<file path="src/rtl/isu_pkg.sv">
// Shared constants and types for the instruction fetch unit.
// Entry layout pairs each fetched word with its byte address.
package isu_pkg;

  localparam int INSN_BYTES    = 4;
  localparam int FETCH_Q_DEPTH = 2;

  localparam logic [31:0] DEFAULT_RESET_PC = 32'h0;

  typedef struct packed {
    logic [31:0] pc;
    logic [31:0] data;
  } fetch_entry_t;

endpackage

</file>
<file path="src/rtl/isu_fetch_q.sv">
// Two-entry fetch buffer; head always lives in slot 0.
// Slots beyond the current count are kept at zero.
module fetch_q
  import isu_pkg::*;
#(
  parameter int D_WIDTH = 32,
  parameter int A_WIDTH = 32
) (
  input  logic               clk,
  input  logic               rst,
  input  logic               push,
  input  logic [A_WIDTH-1:0] push_pc,
  input  logic [D_WIDTH-1:0] push_data,
  input  logic               pop,
  input  logic               flush,
  output logic [1:0]         count,
  output logic               head_valid,
  output logic [A_WIDTH-1:0] head_pc,
  output logic [D_WIDTH-1:0] head_data
);

  typedef struct packed {
    logic [A_WIDTH-1:0] pc;
    logic [D_WIDTH-1:0] data;
  } entry_t;

  entry_t q0;
  entry_t q1;
  entry_t in;
  logic   do_pop;

  assign in         = '{pc: push_pc, data: push_data};
  assign do_pop     = pop && (count != 2'd0);
  assign head_valid = (count != 2'd0);
  assign head_pc    = q0.pc;
  assign head_data  = q0.data;

  always_ff @(posedge clk) begin
    if (rst || flush) begin
      q0    <= '0;
      q1    <= '0;
      count <= '0;
    end else begin
      case ({push, do_pop})
        2'b11: begin
          if (count == 2'd1) begin
            q0 <= in;
          end else begin
            q0 <= q1;
            q1 <= in;
          end
        end
        2'b10: begin
          if (count == 2'd0) begin
            q0    <= in;
            count <= 2'd1;
          end else if (count == 2'd1) begin
            q1    <= in;
            count <= 2'(FETCH_Q_DEPTH);
          end
        end
        2'b01: begin
          q0    <= q1;
          q1    <= '0;
          count <= count - 2'd1;
        end
        default: ;
      endcase
    end
  end

endmodule

</file>
<file path="src/rtl/isu_fetch.sv">
// Fetch stage: owns the PC, issues ROM reads under a credit limit
// so the queue can always absorb the one outstanding return.
module isu_fetch
  import isu_pkg::*;
#(
  parameter int                 D_WIDTH  = 32,
  parameter int                 A_WIDTH  = 32,
  parameter logic [A_WIDTH-1:0] RESET_PC = A_WIDTH'(DEFAULT_RESET_PC)
) (
  input  logic               clk,
  input  logic               rst,
  output logic               imem_en,
  output logic [A_WIDTH-1:0] imem_addr,
  input  logic [D_WIDTH-1:0] imem_dout,
  input  logic               redirect_valid,
  input  logic [A_WIDTH-1:0] redirect_pc,
  output logic               inst_valid,
  input  logic               inst_ready,
  output logic [D_WIDTH-1:0] inst_data,
  output logic [A_WIDTH-1:0] inst_pc
);

  logic [A_WIDTH-1:0] pc;
  logic [A_WIDTH-1:0] req_pc;
  logic               req_q;
  logic [1:0]         count;
  logic               pop;
  logic               push;
  logic               issue;
  logic [2:0]         occ;

  assign pop  = inst_valid && inst_ready;
  assign push = req_q && !redirect_valid;

  // Slots already spoken for after this cycle's pop.
  assign occ = {1'b0, count} + {2'b0, req_q} - {2'b0, pop};

  assign issue = !rst && !redirect_valid
              && (occ < 3'(FETCH_Q_DEPTH));

  assign imem_en   = issue;
  assign imem_addr = pc;

  always_ff @(posedge clk) begin
    if (rst) begin
      pc     <= RESET_PC;
      req_pc <= '0;
      req_q  <= 1'b0;
    end else if (redirect_valid) begin
      pc    <= {redirect_pc[A_WIDTH-1:2], 2'b00};
      req_q <= 1'b0;
    end else begin
      req_q <= issue;
      if (issue) begin
        pc     <= pc + A_WIDTH'(INSN_BYTES);
        req_pc <= pc;
      end
    end
  end

  fetch_q #(
    .D_WIDTH (D_WIDTH),
    .A_WIDTH (A_WIDTH)
  ) u_q (
    .clk        (clk),
    .rst        (rst),
    .push       (push),
    .push_pc    (req_pc),
    .push_data  (imem_dout),
    .pop        (pop),
    .flush      (redirect_valid),
    .count      (count),
    .head_valid (inst_valid),
    .head_pc    (inst_pc),
    .head_data  (inst_data)
  );

endmodule

</file>
<file path="config.mk">
export PLATFORM = ihp-sg13g2
export DESIGN_NAME = isu_fetch
export DESIGN_NICKNAME = d
export VERILOG_FILES = /design/src/rtl/isu_pkg.sv /design/src/rtl/isu_fetch_q.sv /design/src/rtl/isu_fetch.sv
export SDC_FILE = /design/constraint.sdc
export NUM_CORES = 1
export LEC_CHECK = 0
export ABC_CLOCK_PERIOD_IN_PS = 1600
export BUFFER_PORTS_ARGS = -buffer_cell sg13g2_buf_2
export CAP_MARGIN = 20
export CELL_PAD_IN_SITES_DETAIL_PLACEMENT = 0
export CELL_PAD_IN_SITES_GLOBAL_PLACEMENT = 1
export CORE_MARGIN = 24
export CORE_UTILIZATION = 41
export CTS_BUF_LIST = sg13g2_buf_8 sg13g2_buf_16
export DETAILED_ROUTE_END_ITERATION = 16
export PLACE_DENSITY_LB_ADDON = 0.3
export REMOVE_ABC_BUFFERS = 1
export SYNTH_ARGS = -nofsm -noshare
export SYNTH_HDL_FRONTEND = slang
export SYNTH_HIERARCHICAL = 1
export SYNTH_SLANG_ARGS = --single-unit
</file>
<file path="constraint.sdc">
create_clock -name clk -period 1.6 [get_ports clk]
set_input_delay 0.48 -clock clk [delete_from_list [all_inputs] [get_ports clk]]
set_output_delay 0.48 -clock clk [all_outputs]
set_load 0.01 [all_outputs]
</file>
<file path="ihp-sg13g2_excerpts/config.mk">
# Some lines of ihp-sg13g2/config.mk
# A value set with ?= is a default, which the design's own settings replace.
export DONT_USE_CELLS += \
sg13g2_lgcp_1 \
sg13g2_sighold \
sg13g2_slgcp_1 \
sg13g2_dfrbp_2
export IO_PLACER_V ?= Metal2
export IO_PLACER_H ?= Metal3
export CORE_MARGIN ?= 17.5
export PLACE_DENSITY ?= 0.65
export MIN_ROUTING_LAYER    ?= Metal2
export MAX_ROUTING_LAYER    ?= Metal5
</file>
<file path="ihp-sg13g2_excerpts/tech.lef">
# Some lines of ihp-sg13g2/lef/sg13g2_tech.lef
LAYER Metal2
  TYPE ROUTING ;
  DIRECTION VERTICAL ;
  PITCH 0.48 ;
  WIDTH 0.20 ;
END Metal2
LAYER Metal3
  TYPE ROUTING ;
  DIRECTION HORIZONTAL ;
  PITCH 0.42 ;
  WIDTH 0.20 ;
END Metal3
LAYER Metal4
  TYPE ROUTING ;
  DIRECTION VERTICAL ;
  PITCH 0.48 ;
  WIDTH 0.20 ;
END Metal4
LAYER Metal5
  TYPE ROUTING ;
  DIRECTION HORIZONTAL ;
  PITCH 0.42 ;
  WIDTH 0.20 ;
END Metal5
# Some lines of ihp-sg13g2/lef/sg13g2_stdcell.lef
SITE CoreSite
  CLASS CORE ;
  SIZE 0.48 BY 3.78 ;
END CoreSite
</file>
<file path="ihp-sg13g2_excerpts/setRC.tcl">
# Some lines of ihp-sg13g2/setRC.tcl
# Resistance in kohm and capacitance in pF, per um of wire. Final timing uses extracted values instead.
set_layer_rc -layer Metal2 -resistance 2.53519E-03 -capacitance 1.69121E-04
set_layer_rc -layer Metal3 -resistance 1.54329E-03 -capacitance 1.82832E-04
set_layer_rc -layer Metal4 -resistance 6.31424E-04 -capacitance 1.66454E-04
set_layer_rc -layer Metal5 -resistance 6.84051E-04 -capacitance 8.57431E-05
set_wire_rc -signal -resistance 2.07259E-03 -capacitance 1.73072E-04
set_wire_rc -clock -resistance 2.48603E-03 -capacitance 1.44812E-04
</file>
<file path="ihp-sg13g2_excerpts/cells.lib">
/* Parts of the Liberty data used for synthesis and timing (excerpt, values as in the source). It
   holds, for a selection of cell families, the type with the most total area after synthesis of run
   1. Some cells of the worst setup path after synthesis of run 1 are included. Delay tables are
   given for some arcs of that path, cut to the rows and columns near its slews and loads. Other
   cells, attributes and tables are omitted. */
/* ihp-sg13g2/lib/sg13g2_stdcell_typ_1p20V_25C.lib */
library (sg13g2_stdcell_typ_1p20V_25C) {
  delay_model : table_lookup;
  capacitive_load_unit (1,pf);
  leakage_power_unit : "1pW";
  time_unit : "1ns";
  voltage_unit : "1V";
  input_threshold_pct_fall : 50;
  input_threshold_pct_rise : 50;
  nom_temperature : 25;
  nom_voltage : 1.2;
  output_threshold_pct_fall : 50;
  output_threshold_pct_rise : 50;
  slew_lower_threshold_pct_fall : 20;
  slew_lower_threshold_pct_rise : 20;
  slew_upper_threshold_pct_fall : 80;
  slew_upper_threshold_pct_rise : 80;
  operating_conditions (sg13g2_stdcell_typ_1p20V_25C) {
    process : 1;
    temperature : 25;
    voltage : 1.2;
  }
  lu_table_template (TIMING_DELAY_7x7ds1) {
    variable_1 : input_net_transition;
    variable_2 : total_output_net_capacitance;
  }
  cell (sg13g2_a221oi_1) {
    area : 14.5152;
    cell_leakage_power : 157.856;
    pin (Y) {
      direction : "output";
      function : "!((A1*A2)+(B1*B2)+C1)";
    }
    pin (A1) {
      direction : "input";
      capacitance : 0.00296655;
    }
    pin (A2) {
      direction : "input";
      capacitance : 0.00300247;
    }
    pin (B1) {
      direction : "input";
      capacitance : 0.00292453;
    }
    pin (B2) {
      direction : "input";
      capacitance : 0.00302059;
    }
    pin (C1) {
      direction : "input";
      capacitance : 0.0028559;
    }
  }
  cell (sg13g2_buf_1) {
    area : 7.2576;
    pin (X) {
      direction : "output";
      function : "A";
      timing () {
        related_pin : "A";
        timing_sense : positive_unate;
        timing_type : combinational;
        cell_fall (TIMING_DELAY_7x7ds1) {
          index_1 ("0.0186, 0.0966");
          index_2 ("0.0234, 0.039, 0.0648");
          values ( \
            "0.107891, 0.142774, 0.200168", \
            "0.142136, 0.177085, 0.234525" \
          );
        }
      }
    }
    pin (A) {
      direction : "input";
      capacitance : 0.00226339;
    }
  }
  cell (sg13g2_buf_8) {
    area : 23.5872;
    cell_leakage_power : 692.69;
    pin (X) {
      direction : "output";
      function : "A";
    }
    pin (A) {
      direction : "input";
      capacitance : 0.00856578;
    }
  }
  cell (sg13g2_dfrbpq_1) {
    area : 48.9888;
    cell_leakage_power : 510.516;
    pin (Q) {
      direction : "output";
      function : "IQ";
    }
    pin (CLK) {
      direction : "input";
      capacitance : 0.00276968;
    }
    pin (D) {
      direction : "input";
      capacitance : 0.00141962;
    }
    pin (RESET_B) {
      direction : "input";
      capacitance : 0.00508666;
    }
    ff (IQ,IQN) {
      clear : "RESET_B'";
      clocked_on : "CLK";
      next_state : "D";
    }
  }
  cell (sg13g2_inv_1) {
    area : 5.4432;
    pin (Y) {
      direction : "output";
      function : "!(A)";
      timing () {
        related_pin : "A";
        timing_sense : negative_unate;
        timing_type : combinational;
        cell_rise (TIMING_DELAY_7x7ds1) {
          index_1 ("0.0186, 0.0966");
          index_2 ("0.0234, 0.039, 0.0648");
          values ( \
            "0.0848969, 0.128137, 0.199515", \
            "0.127379, 0.172342, 0.243951" \
          );
        }
      }
    }
    pin (A) {
      direction : "input";
      capacitance : 0.00286745;
    }
  }
  cell (sg13g2_nand2_1) {
    area : 7.2576;
    pin (Y) {
      direction : "output";
      function : "!(A*B)";
      timing () {
        related_pin : "B";
        timing_sense : negative_unate;
        timing_type : combinational;
        cell_fall (TIMING_DELAY_7x7ds1) {
          index_1 ("0.0186, 0.0966, 0.174");
          index_2 ("0.001, 0.0234, 0.039");
          values ( \
            "0.0350609, 0.128175, 0.191859", \
            "0.0596944, 0.16506, 0.229528", \
            "0.0739712, 0.196359, 0.264002" \
          );
        }
      }
    }
    pin (A) {
      direction : "input";
      capacitance : 0.00288593;
    }
    pin (B) {
      direction : "input";
      capacitance : 0.00297812;
    }
  }
  cell (sg13g2_nor2_1) {
    area : 7.2576;
    cell_leakage_power : 82.9235;
    pin (Y) {
      direction : "output";
      function : "!(A+B)";
      timing () {
        related_pin : "A";
        timing_sense : negative_unate;
        timing_type : combinational;
        cell_fall (TIMING_DELAY_7x7ds1) {
          index_1 ("0.0186, 0.0966, 0.174");
          index_2 ("0.001, 0.0234");
          values ( \
            "0.025147, 0.0766595", \
            "0.0514367, 0.123247", \
            "0.0665129, 0.158645" \
          );
        }
      }
    }
    pin (A) {
      direction : "input";
      capacitance : 0.00304068;
    }
    pin (B) {
      direction : "input";
      capacitance : 0.00291906;
    }
  }
  cell (sg13g2_nor3_1) {
    area : 9.072;
    pin (Y) {
      direction : "output";
      function : "!(A+B+C)";
      timing () {
        related_pin : "B";
        timing_sense : negative_unate;
        timing_type : combinational;
        cell_rise (TIMING_DELAY_7x7ds1) {
          index_1 ("0.0966, 0.174");
          index_2 ("0.001, 0.0234, 0.039");
          values ( \
            "0.0964829, 0.298894, 0.436026", \
            "0.112423, 0.325133, 0.462346" \
          );
        }
      }
    }
    pin (A) {
      direction : "input";
      capacitance : 0.00301098;
    }
    pin (B) {
      direction : "input";
      capacitance : 0.00302226;
    }
    pin (C) {
      direction : "input";
      capacitance : 0.00289876;
    }
  }
  cell (sg13g2_o21ai_1) {
    area : 9.072;
    cell_leakage_power : 126.64;
    pin (Y) {
      direction : "output";
      function : "!((A1+A2)*B1)";
    }
    pin (A1) {
      direction : "input";
      capacitance : 0.00337155;
    }
    pin (A2) {
      direction : "input";
      capacitance : 0.0033406;
    }
    pin (B1) {
      direction : "input";
      capacitance : 0.00320963;
    }
  }
}
</file>
Word-level counts from Yosys, hierarchy flattened:

Index checks and enable logic that the tools add are counted.

* flip-flop bits (word level): 195
* input bits: 68
* output and inout port bits: 98
* logic and storage cells: 52

* add/subtract/negate cells: 4
* $lt $le $gt $ge: 1
* equal/unequal tests: 8
* mux-type cells: 11
* bitwise gates (word level): 1
* reductions and logical operators: 18

Operators with widths (number)
* $pmux 64 s3: 2
* $mux 64: 4
* $mux 32: 2
* $add 32x3->32 const B: 1
* $reduce_and 2->1: 3
* $reduce_bool 2->1: 3
* $logic_and 1x1->1: 5
* $eq 2x1->1 const B: 2
* $eq 2x2->1 const B: 2
* $mux 2: 2
* $ne 2x2->1 const B: 2
* $pmux 2 s2: 1
* $add 2x1->3: 1
* $lt 3x2->1 const B: 1
* $ne 3x1->1 const B: 1
* $reduce_and 3->1: 1
* $reduce_bool 3->1: 1
* $sub 3x1->3: 1
* $logic_not 1->1: 2
* $logic_not 2->1: 1
* $ne 2x1->1 const B: 1
* $reduce_or 2->1: 1
* $sub 2x1->2 const B: 1
* $logic_or 1x1->1: 1
* $not 1->1: 1

Logic depth before layout (Yosys ltp):

Gate-level depths: netlist of run 1.

* depth in word-level cells: 7
* mapped depth: 12
* depth with buffers taken out: 8

Hierarchy:

Netlist of run 1, hierarchy kept.

Modules (own cells, without submodules)
* fetch_q: instances 1, cells an instance 677, area each 11942.3 µm², seq. area each 6368.5 µm²
* isu_fetch: instances 1, cells an instance 397, area each 6198.0 µm², seq. area each 2988.3 µm²

Worst setup path after synthesis of run 1:

Ideal clock, no wire load.

* kind: input to output
* start: in inst_ready
* end: out imem_en
* data arrival time: 1.101 ns
* required time: 1.120 ns
* path slack: 0.019 ns
* stages on the path: 5
* buffers on the path: 1
* cells stage by stage: nand2_1 inv_1 nor2_1 buf_1 nor3_1

* word-level cells in the longest chain between the ends: 4

Ends and longest elaborated chain
* start: declaration: RTL line isu_fetch.sv:18 `input logic inst_ready,`
* $logic_and 1x1->1: RTL line isu_fetch.sv:32 `assign pop = inst_valid && inst_ready;`
* named net pop: RTL line isu_fetch.sv:27 `logic pop;`
* $sub 3x1->3: RTL line isu_fetch.sv:36 `assign occ = {1'b0, count} + {2'b0, req_q} - {2'b0, pop};`
* $lt 3x2->1: RTL line isu_fetch.sv:39 `&& (occ < 3'(FETCH_Q_DEPTH));`
* $logic_and 1x1->1: RTL line isu_fetch.sv:39
* end: declaration: RTL line isu_fetch.sv:12 `output logic imem_en,`

The timed path passes the listed nets, and every way through them passes these cells.

Final worst setup path of run 1:

* start: reg u_q.count[1]
* end: out imem_en

* word-level cells in the longest chain between the ends: 5
* elaborated cells on any way between the ends: 6
* those cells by class: 2 x add/sub; 1 x order compare; 3 x reduce/logical

Ends and longest elaborated chain
* start: declaration: RTL line isu_fetch_q.sv:16 `output logic [1:0] count,`
* start signal: assignment: RTL line isu_fetch_q.sv:59 `count <= 2'(FETCH_Q_DEPTH);`
* start signal: assignment: RTL line isu_fetch_q.sv:65 `count <= count - 2'd1;`
* parallel branches: the longest is 2 deep, another holds $add 2x1->3
* $sub 3x1->3 *: RTL line isu_fetch.sv:36
* $lt 3x2->1 *: RTL line isu_fetch.sv:39
* $logic_and 1x1->1 *: RTL line isu_fetch.sv:39

Every way passes the cells marked *.

Use of the excerpt's cells after synthesis of run 1:

Cells by type
* dfrbpq_1: number 191, area of all instances 9356.9 µm²
* buf_8: number 46, area of all instances 1085.0 µm²
* nor2_1: number 139, area of all instances 1008.8 µm²
* a221oi_1: number 67, area of all instances 972.5 µm²
* o21ai_1: number 97, area of all instances 880.0 µm²
* nand2_1: number 114, area of all instances 827.4 µm²
* nor3_1: number 62, area of all instances 562.5 µm²
* inv_1: number 80, area of all instances 435.5 µm²
* buf_1: number 26, area of all instances 188.7 µm²
* types not in the excerpt (26): number 252, area of all instances 2823.1 µm²
* all cells: number 1074, area of all instances 18140.3 µm²

Cell delays on the worst setup path before layout of run 1:

Ideal clock, no wire load.

* kind: input to output
* input arrival: 0.4800 ns

Arcs
* nand2_1: timing arc B->Y, edges rise->fall, slew at the input 0.0000 ns, fanout 2, load 0.0061 pF, cell delay 0.0497 ns, output arrival 0.5297 ns
* inv_1: timing arc A->Y, edges fall->rise, slew at the input 0.0544 ns, fanout 6, load 0.0283 pF, cell delay 0.1181 ns, output arrival 0.6478 ns
* nor2_1: timing arc A->Y, edges rise->fall, slew at the input 0.1240 ns, fanout 5, load 0.0191 pF, cell delay 0.1205 ns, output arrival 0.7683 ns
* buf_1: timing arc A->X, edges fall->fall, slew at the input 0.0874 ns, fanout 10, load 0.0304 pF, cell delay 0.1537 ns, output arrival 0.9220 ns
* nor3_1: timing arc B->Y, edges fall->rise, slew at the input 0.1010 ns, fanout 1, load 0.0100 pF, cell delay 0.1789 ns, output arrival 1.1009 ns

* data arrival time: 1.1009 ns
* required time: 1.1200 ns
* path slack: 0.0191 ns

==> results, run 1 <==
- Counting cells, the worst reg-to-reg path comes to 5.
- The number of unique standard cell types used by synthesis is 35.
- Once layout is complete, the utilization of the core stands at 0.543.
- Entering global routing, the biggest net connects 17 pins.
- The share of synthesized area in the top cell type comes to 0.516.
- For this run, global-route usage on Metal2 was measured as 0.195.
- The tightest hold path in the finished design has a slack of 288 ps.
- The largest fanout on the critical path is 7.
- The hold buffer count at CTS is 0.
- The dominant synthesized flop cell is sg13g2_dfrbpq_1.
- The number of max-fanout violations in the final report was 1.
- Ranked by total cell area, the synthesized netlist is headed by sg13g2_dfrbpq_1 (52%), sg13g2_buf_8 (6.0%), sg13g2_nor2_1 (5.6%), sg13g2_a221oi_1 (5.4%), sg13g2_o21ai_1 (4.9%).
- The netlist area before placement is 18100 sq um.
- The worst register-to-register path begins at imem_addr[10].
- The area of the die is 66700 sq um.
- The overall power of the completed layout is 11.8 mW.
- The power per unit of standard cell area is 507 nW/um^2.
- The area of the placeable core is 42900 sq um.
- The slowest stage of the critical path is the sg13g2_dfrbpq_2 cell.
- The count of nets left with antenna violations once routing finished came out at 0.
- The xor-xnor portion of the synthesized cell area is 0.0128.
- The die is 258 um tall.
- The path with the worst hold slack has its endpoint at req_pc[31].
- Of the synthesized area, sequential elements account for 0.516.
- The checks that failed: fanout limit, setup timing.
- The final layout net count is 1645.
- After detailed routing, the total wire length is 41500 um.
- Counting every instance in the synthesized netlist gives 1074.
- TritonCTS built the clock tree.
- The register bit count reported by yosys is 191.
- The number of ports placed on the die boundary is 166.
- Across all register-to-register paths, the minimum setup slack is 80 ps.
- Data arrives at the worst endpoint at 1130 ps.
- The endpoint of the most critical register-to-register path is imem_addr[24].
- For this run, the number of Yosys warnings is 4.
- The H-tree generated during clock tree synthesis spans 5 levels.
- The repair_antennas step left the layout with diodes totalling 0.
- The cell depth of the worst hold path is 2.
- The row count is 54.
- The clock net in this run drives a total of 191 sinks.
- The Metal3 routing resource usage after global routing is 0.139.
- The most common cell in the synthesized netlist is sg13g2_dfrbpq_1.
- At the worst endpoint, the required time is 1120 ps.
- At the later pin of the worst-skew pair, clock insertion delay measures 370 ps.
- The total congestion overflow after global routing is 0.
- The number of antenna violations at the first check in global routing is 0.
- The clock input transition at the sequential cells of the worst setup and hold paths is 30 ps.
- The first detailed-routing pass ran for 5 iterations.
- Ranked by instance count, the synthesized netlist is headed by sg13g2_dfrbpq_1 (191), sg13g2_nor2_1 (139), sg13g2_nand2_1 (114), sg13g2_o21ai_1 (97), sg13g2_inv_1 (80).
- The fraction of layout cells with a size suffix above 1 is 0.208.
- The biggest area contributor in the post-synthesis netlist is sg13g2_dfrbpq_1.
- From left edge to right edge, the die measures 258 um.
- No sink is reached through more buffers than the 3 on the longest clock path.
- The area share of and/or/nand/nor cells after synthesis is 0.227.
- The final worst setup slack is -6.45 ps.
- The largest stage delay on the critical path is 200 ps.
- The maximum clock skew at final layout is 5.35 ps.
- The headroom to the max-slew limit is 0.888.
- The routability congestion estimate from global placement is 0.530.
- The worst hold path startpoint is rst.
- The max-slew violation count is 0.
- After synthesis, the largest family of logic cells by area is simple AND/OR/NAND/NOR gates.
- The maximum clock frequency is 0.622 GHz.
- The global-route usage over all layers is 0.0821.
- The path class of the tightest hold or removal check is input port to flip-flop.
- STA classifies the critical path endpoint as an output port.
- Across the run, the number of max-cap violations was 0.
- The post-detailed-route wirelength per cell is 26.4 um.
- The peak-usage layer in the global routing report is Metal2.
- For this run, design rule violations remaining after detail routing come to 0.
- The number of buffers inserted during clock tree synthesis is 49.
- The initial detailed-routing violation count is 464.
- In this run the static leakage power is 1350 nW.
- The number of global-route vias before repair is 9261.
- The run finished, with violations left.
- The synthesized area divided by synthesized cell count is 16.9 sq um.
- For this block, the via count after detailed routing is 8750.
- The worst setup path is launched from a flip-flop.
- The final number of setup-violating endpoints is 1.
- Dividing the detail-routed via count by the number of cells gives 5.55.
- The post-synthesis compound-gate area fraction is 0.134.
- The actual slew at the worst max-slew pin is 281 ps.
- The number of hold-slack violations in the final timing report is 0.
- The area growth from synthesis to layout is 28.5%.
- Setup repair after global routing could not meet its margin everywhere.
- The flow inserted 0 tap cells.
- The global-route Metal4 utilization is 0.
- The critical path goes through buf_8 -> or3_1 -> o21ai_1 -> nor3_2 -> buf_2.
- After synthesis, the share of cell area in mux cells is 0.00600.
- The final period utilization is 1.00.
- IR analysis of the VDD net gives a maximum drop of 8.14 mV.
- The clock tree root buffer cell is sg13g2_buf_8.
- The number of buffers inserted by port buffering is 161.
- The worst setup path is of the flip-flop to output port kind.
- For the finished layout, the period the worst path requires is 1610 ps.
- Detailed placement ended at an HPWL of 33300 um.
- The starting density of the core is 0.423.
- The first global-routing pass estimated 63300 um of wire.
## registers in the layout, summed over array words and instances, names as in the netlist
name,flops
req_q,1
u_q/head_pc,32
u_q/count,2
u_q/head_data,32
imem_addr,30
req_pc,30
u_q/q1,64
## critical path: cells and delay by family, from the launching register on
| family | cells | cell delay (ps) |
|---|---|---|
| simple gates | 2 | 220 |
| flops | 1 | 200 |
| buf+inv | 2 | 180 |
| compound gates | 1 | 170 |
## routing by layer
metal   part of all wire  vias up  wire [um]
Metal4             0.017        0        699
Metal2              0.51     3972      21300
Metal3              0.47      102      19500
Metal1                 -     4676          -
Metal5                 0        -          0
## layout by cell type (no fill, tap or decap), types with 4 or more instances in the layout
| cell type | instances |
|---|---|
| sg13g2_and3_1 | 5 |
| sg13g2_o21ai_1 | 97 |
| sg13g2_tielo | 6 |
| sg13g2_buf_16 | 18 |
| sg13g2_nand3_1 | 12 |
| sg13g2_a221oi_1 | 67 |
| sg13g2_or2_1 | 6 |
| sg13g2_nand2b_1 | 39 |
| sg13g2_tiehi | 191 |
| sg13g2_inv_1 | 79 |
| sg13g2_mux2_1 | 6 |
| sg13g2_buf_4 | 20 |
| sg13g2_nor3_1 | 61 |
| sg13g2_and2_1 | 4 |
| sg13g2_nor3_2 | 21 |
| sg13g2_buf_2 | 187 |
| sg13g2_nor4_1 | 20 |
| sg13g2_and4_1 | 15 |
| sg13g2_buf_8 | 69 |
| sg13g2_buf_1 | 102 |
| sg13g2_xnor2_1 | 16 |
| sg13g2_nor2_1 | 138 |
| sg13g2_nand4_1 | 10 |
| sg13g2_dfrbpq_1 | 189 |
| sg13g2_a21oi_1 | 56 |
| sg13g2_nand2_1 | 113 |
## logic make-up after synthesis
family | Yosys count
xor gates and xnor gates | 16
muxes | 6
DFF | 191
other | 3
and+or+nand+nor | 463
buffers and inverters | 169
AOI/OAI and AO/OA | 226
## power by group
group | switching (mW) | internal, mW | total, mW
registers | 0.0818 | 6.62 | 6.70
logic | 0.394 | 0.295 | 0.690
clock network | 1.47 | 2.97 | 4.44
## timing repair
action / CTS / global route
endpoints found under the hold margin: 0 / 0
setup buffers: 1 / 3
gates resized for setup: 11 / 1
pin swaps: 1 / 3
endpoints found under the setup margin: 18 / 36
## worst max path at each step
| stage | end | start | slack [ps] | cells after the start |
|---|---|---|---|---|
| floorplan | u_q/q1[0] | redirect_valid | -1070 | 5 |
| global placement | u_q/q1[22] | inst_ready | -120 | 10 |
| detailed placement | u_q/q1[15] | inst_ready | -160 | 11 |
| CTS | imem_en | u_q/count[1] | -40 | 5 |
| global route | imem_en | u_q/count[1] | -100 | 5 |
| finish | imem_en | u_q/count[1] | -6 | 5 |
## metrics by stage
| stage | cells | TNS [ps] | cell area [sq um] | setup WS (ps) |
|---|---|---|---|---|
| finish | 1576 | -6.45 | 23300 | -6.45 |
| global route | 1576 | -218 | 23300 | -103 |
| CTS | 1573 | -38.8 | 23300 | -38.8 |
| detailed placement | 1522 | -10400 | 21700 | -156 |
| global placement | 1521 | -6590 | 21700 | -115 |
| floorplan | 1179 | -158270 | 18100 | -1070 |
## final cells by class
type                       instances  area (sq um)
sequential                       191          9360
clock buffer                      49          1500
fill                            2462         19600
clock inverter                     1          5.44
multi-input combinational        711          6910
inverter                          80           439
tie                              197          1430
timing repair buffer             347          3670
(Power assumes the default switching activity.)
==> inputs of run 2 (changes only) <==
Settings changed: CORE_ASPECT_RATIO set to 1.4, CORE_MARGIN 24 to unset.
==> results, run 2 (synthesized netlist as in run 1, its figures left out) <==
- The flow ran to the end, but the final reports show violations.
- The checks that failed: fanout limit, setup timing.
- The worst hold path begins at imem_dout[9].
- The number of flip-flops under the largest register name is 64.
- Summed over all cells, the static leakage comes to 1370 nW.
- The inserted tap cell count is 0.
- The timing startpoint of the critical path is u_q/count[1].
- Once layout is done, the placed cells without fillers occupy 23800 sq um.
- For this run, the total global-route usage over all layers was measured as 0.0884.
- The number of max-fanout violations in the final report is 1.
- The DRC violations left is 0.
- The die is 284 um tall.
- The number of global-route vias before repair is 9211.
- The maximum clock frequency is 0.612 GHz.
- The largest fanout on the critical path is 3.
- The number of hold-slack violations in the final timing report came to 0.
- The final number of setup-violating endpoints is 1.
- In the final layout, the multi-input gates occupy 6980 sq um.
- The maximum resistive drop on vdd is 26.8 mV.
- The post-detailed-placement half-perimeter wirelength is 31000 um.
- The largest net degree at the start of global routing is 17.
- The number of sinks driven by the clock tree is 191.
- The critical path arrival is 1150 ps.
- The hold buffer count at CTS is 0.
- Together, buffers and inverters on the worst path number 3.
- The area of the die is 60400 sq um.
- The area used by sequential logic in the layout is 9360 sq um.
- The total vias in the final route is 8827.
- The total congestion overflow after global routing is 0.
- Setup repair after global routing could not meet its margin everywhere.
- The row count is 65.
- The signal on the critical path passes through nor2_2 -> inv_2 -> nand2_2 -> buf_1 -> o21ai_1 -> nor3_2 -> buf_2.
- The ratio of routed vias to standard cells is 5.52.
- 166 I/O pins were placed.
- The worst path in the final design needs a cycle of 1630 ps, including I/O delays and setup.
- The fraction of layout cells with a size suffix above 1 is 0.226.
- TritonCTS built the clock tree.
- The remaining antenna violation count is 0.
- In the post-route analysis, the smallest setup slack over all paths is -34.2 ps.
- The routability congestion estimate from global placement is 0.516.
- The floorplan step defined a core boundary enclosing 43500 sq um.
- The most common cell after layout, fill and taps aside is sg13g2_tiehi.
- After clock tree synthesis, the clock-pin slew on the worst setup and hold paths is 30 ps.
- The first-pass detailed-route iteration total is 5.
- The starting density of the core is 0.417.
- The overall power of the completed layout is 11.9 mW.
- The final layout contains routed wiring with a total length of 39700 um.
- The cell area after placement is 22000 sq um.
- The max-slew violation count is 0.
- The power per unit of standard cell area is 497 nW/um^2.
- Measured against its own limit, the worst slew margin works out to 0.894.
- The worst setup path is of the flip-flop to output port kind.
- Clock tree synthesis inserted a total of 49 buffers.
- In the finished design, the share of the clock period the worst path needs comes to 1.02.
- For the worst setup path, the data required time is 1120 ps.
- Across the run, the number of max-cap violations was 0.
- STA classifies the critical path endpoint as an output port.
- The maximum clock insertion buffer count is 3.
- The worst reg2reg path startpoint is u_q/count[1].
- In this run the clock root is driven by a sg13g2_buf_8.
- The net count of the finished layout is 1669.
- The wire length of the first global-routing pass is 62000 um.
- Measured along the x axis, the die boundary spans 213 um.
- The largest single stage delay on the critical path is 190 ps.
- The number of H-tree levels is 5.
- u_q/q1 holds more flip-flops than any other register.
- The number of antenna violations at the first check in global routing is 0.
- The area added between synthesis and finish is 31.4%.
- The worst hold path class is input port to flip-flop.
- The later pin in the worst-skew pair is clocked with a latency of 380 ps.
- The startpoint type of the worst setup path is a flip-flop.
- In this design, the largest share of critical-path delay is due to simple AND/OR/NAND/NOR gates.
- The actual slew at the worst max-slew pin is 265 ps.
- Buffers placed on the I/O ports in this run total 161.
- The maximum clock skew at final layout is 8.00 ps.
- The initial detailed-routing violation count is 503.
- The library cell contributing the largest single delay on the critical path is sg13g2_dfrbpq_2.
- The number of filler instances in the final layout is 2472.
- The number of diodes is 0.
- Leaving out fill and tap cells, the most frequent cells in the layout are sg13g2_tiehi (191), sg13g2_dfrbpq_1 (189), sg13g2_buf_2 (187).
- The post-detailed-route wirelength per cell is 24.8 um.
## run 2: per-layer routing
layer,part of all wire,wire (um),up-vias,GRT usage
Metal5,0,0,-,0
Metal3,0.42,16600,206,0.135
Metal2,0.55,21800,3899,0.227
Metal4,0.032,1260,0,0.000650
Metal1,-,-,4722,-
## run 2: timing repair
| action | 4_1_cts | 5_1_grt |
|---|---|---|
| endpoints found under the setup margin | 11 | 103 |
| gates resized for setup | 15 | 31 |
| setup buffers | 18 | 4 |
| pin swaps | 2 | 4 |
## run 2: worst reg2reg max path: cells and delay by family (launching register included)
kind / cells / stage delay (ps)
simple gates: 4 / 360
compound gates: 2 / 180
flops: 1 / 190
buf+inv: 7 / 650
## run 2: path summary, 6_finish.rpt
kind / end / slack [ps] / depth (start not counted)
hold reg to reg: u_q/q1[58] / 300 / 2
setup reg to reg: req_pc[9] / 90 / 13
hold / removal: u_q/q1[9] / 290 / 3
setup / recovery: imem_en / -30 / 7
## run 2: power by group
group / internal [mW] / total [mW] / switching, mW
registers: 6.62 / 6.69 / 0.0740
logic: 0.314 / 0.717 / 0.403
clock network: 2.97 / 4.45 / 1.48
total: 9.90 / 11.9 / 1.96
## run 2: per-stage QoR
stage | std cells | TNS, ps | worst slack, ps | hold WS [ps] | utilization
final | 1600 | -34.2 | -34.2 | 288 | 0.548
after detailed placement | 1539 | -13740 | -140 | 289 | 0.506
after floorplan | 1179 | -158270 | -1070 | 282 | -
after global routing | 1600 | -165 | -143 | 242 | 0.548
after global placement | 1539 | -10110 | -105 | 286 | 0.506
after CTS | 1603 | -237 | -146 | 254 | 0.544
## run 2: area by class of cell
type	count	area share
clock inverters	1	0.000228
clock buffers	49	0.0631
inverters	80	0.0184
tie cells	197	0.0600
repair buffers	371	0.173
flip-flops and latches	191	0.393
multi-input cells	711	0.293
==> inputs of run 3 (changes only) <==
Settings changed: MAX_ROUTING_LAYER set to Metal4.
==> results, run 3 (synthesized netlist as in run 1, its figures left out) <==
- The register with the highest flop count is u_q/q1.
- The global-route usage over all layers is 0.122.
- The critical path capture point type is an output port.
- The number of sinks driven by the clock tree is 191.
- The number of buffers inserted during clock tree synthesis is 49.
- Counting along the longest clock path gives a buffer depth of 3.
- The total vias in the final route is 8807.
- The number of max-capacitance violations reported is 0.
- The startpoint type of the worst setup path is a flip-flop.
- During tapcell insertion the tool placed 0 well taps.
- The wire length of the first global-routing pass is 62100 um.
- Input and output buffers added on the ports amount to 161.
- The remaining antenna violation count is 0.
- For this design the static power due to leakage is 1370 nW.
- The critical path goes through nor2_2 -> inv_2 -> nand2_2 -> buf_1 -> o21ai_1 -> nor3_2 -> buf_2.
- After detailed routing, the number of vias per cell comes to 5.50.
- Setup repair after global routing could not meet its margin everywhere.
- The actual slew at the worst max-slew pin is 271 ps.
- The largest stage delay on the critical path is 190 ps.
- The post-detailed-placement half-perimeter wirelength is 31000 um.
- In the routed design, unresolved DRC markers number 0.
- The maximum resistive drop on vdd is 26.7 mV.
- The final worst setup slack is -40.2 ps.
- Entering global routing, the biggest net connects 17 pins.
- The overall routed net length is 39600 um.
- The area of the die is 60400 sq um.
- For the final database, setup skew stands at 8.18 ps.
- The critical path is of the flip-flop to output port type.
- The final number of setup-violating endpoints is 1.
- The worst pin sits at a relative slew slack of 0.892.
- The final standard cell count with taps included and fillers excluded is 1600.
- The H-tree was split into 5 levels.
- The final reports fail on fanout limit, setup timing.
- The worst hold path class is input port to flip-flop.
- The starting density of the core is 0.417.
- The share of total power dissipated in combinational logic is 0.060.
- The TritonCTS clock tree is done.
- The die is 213 um wide.
- The cell-internal power is 9.90 mW.
- The max-slew violation count is 0.
- The required time at the endpoint of the critical path is 1120 ps.
- After the last flow step, the layout net total stands at 1669.
- The vertical extent of the die is 284 um.
- The row count is 65.
- For the worst-skew pair, the clock arrives at the later sink with an insertion delay of 380 ps.
- In the final layout, the share of cells above drive strength 1 is 0.226.
- The number of flip-flops under the largest register name is 64.
- The flow ran to the end, but the final reports show violations.
- For the worst setup path, the data arrival time is 1160 ps.
- The first-pass detailed-route iteration total is 5.
- The worst hold margin is 289 ps.
- The number of antenna violations at the first check in global routing is 0.
- The most common cell after layout, fill and taps aside is sg13g2_tiehi.
- Timing would allow up to 0.610 GHz.
- The area added between synthesis and finish is 31.4%.
- The top cell types in the final layout, fill and taps aside, are sg13g2_tiehi (191), sg13g2_dfrbpq_1 (189), sg13g2_buf_2 (187).
- Once placement completed, the tool counted placed cells totaling 1539.
- The final period utilization is 1.03.
- Clock-pin slew was measured on the worst setup and hold paths at 30 ps.
- Dividing the detail-routed wire length by the instance count gives 24.8 um.
- In this run the count of I/O pins placed on the die edge is 166.
- The power per unit of standard cell area is 497 nW/um^2.
- The switching portion of total power is 0.165.
- In this run the worst path has a maximum fanout of 3.
- The number of global-route vias before repair was 9279.
- The share of total power dissipated in sequential elements is 0.564.
- After the first detailed-routing iteration, the DRC count stood at 430.
- The number of max-fanout violations in the final report came to 1.
- The area of the placeable core is 43500 sq um.
- The total congestion overflow after global routing is 0.
- The clock tree root buffer cell is sg13g2_buf_8.
- The minimum clock period after layout is 1640 ps.
- The design draws 11.9 mW.
- The number of hold-slack violations in the final timing report was 0.
- The switching power of the nets is 1.95 mW.
- The number of diodes is 0.
- The library cell contributing the largest single delay on the critical path is sg13g2_dfrbpq_2.
- Of the total power, the clock network draws 0.375.
- Routability-driven placement finished with a final weighted congestion of 0.640.
run 3: cell counts in the layout (fill, tap and decap cells not counted):
No cell type changed its count.
run 3: final timing paths:
| path | endpoint | cells past startpoint | from | slack [ps] |
|---|---|---|---|---|
| min | u_q/q1[27] | 3 | imem_dout[27] | 290 |
| min reg2reg | u_q/q1[58] | 2 | u_q/q1[58] | 290 |
| max reg2reg | req_pc[9] | 13 | u_q/count[1] | 100 |
| max | imem_en | 7 | u_q/count[1] | -40 |
run 3: final cells by class:
type                       instances  area [sq um]
multi-input combinational        711          6980
sequential                       191          9360
fill                            2472         19700
inverter                          80           439
timing repair buffer             371          4130
tie                              197          1430
clock buffer                      49          1500
clock inverter                     1          5.44
run 3: repair_timing:
| item | in CTS | in global routing |
|---|---|---|
| hold buffers | 0 | 0 |
| setup buffers | 18 | 4 |
| cloned | 0 | 0 |
| resized for setup | 15 | 31 |
| pin swaps | 2 | 4 |
| endpoints found under the setup margin | 11 | 103 |
run 3: per-layer routing:
layer	share of wire	routed length (um)	track usage	up-vias
Metal1	-	-	-	4721
Metal5	0	0	-	-
Metal4	0.027	1070	0.000650	0
Metal3	0.42	16600	0.135	179
Metal2	0.56	22000	0.227	3907
run 3: stage by stage:
step | cell area (sq um) | setup TNS (ps) | util | setup slack, ps
finish | 23800 | -40.2 | 0.548 | -40.2
global route | 23800 | -171 | 0.548 | -143
CTS | 23700 | -237 | 0.544 | -146
detailed placement | 22000 | -13740 | 0.506 | -140
global placement | 22000 | -10110 | 0.506 | -105
floorplan | 18100 | -158270 | - | -1070
run 3: power by group through the flow:
stage          sequential, mW  combinational (mW)  clock [mW]
6_report                 6.69               0.717        4.44
5_1_grt                  6.70               0.801        4.76
4_1_cts                  6.69               0.696        4.54
3_5_place_dp             6.75               0.686           0
3_3_place_gp             6.74               0.680           0
2_1_floorplan            6.75               0.314           0
run 3: worst max-delay path, delay by kind of cell (launching register included):
| family | cells | cell delay [ps] |
|---|---|---|
| AND/OR/NAND/NOR | 3 | 240 |
| flip-flops | 1 | 190 |
| buffers and inverters | 3 | 230 |
| AO/OA/AOI/OAI | 1 | 120 |
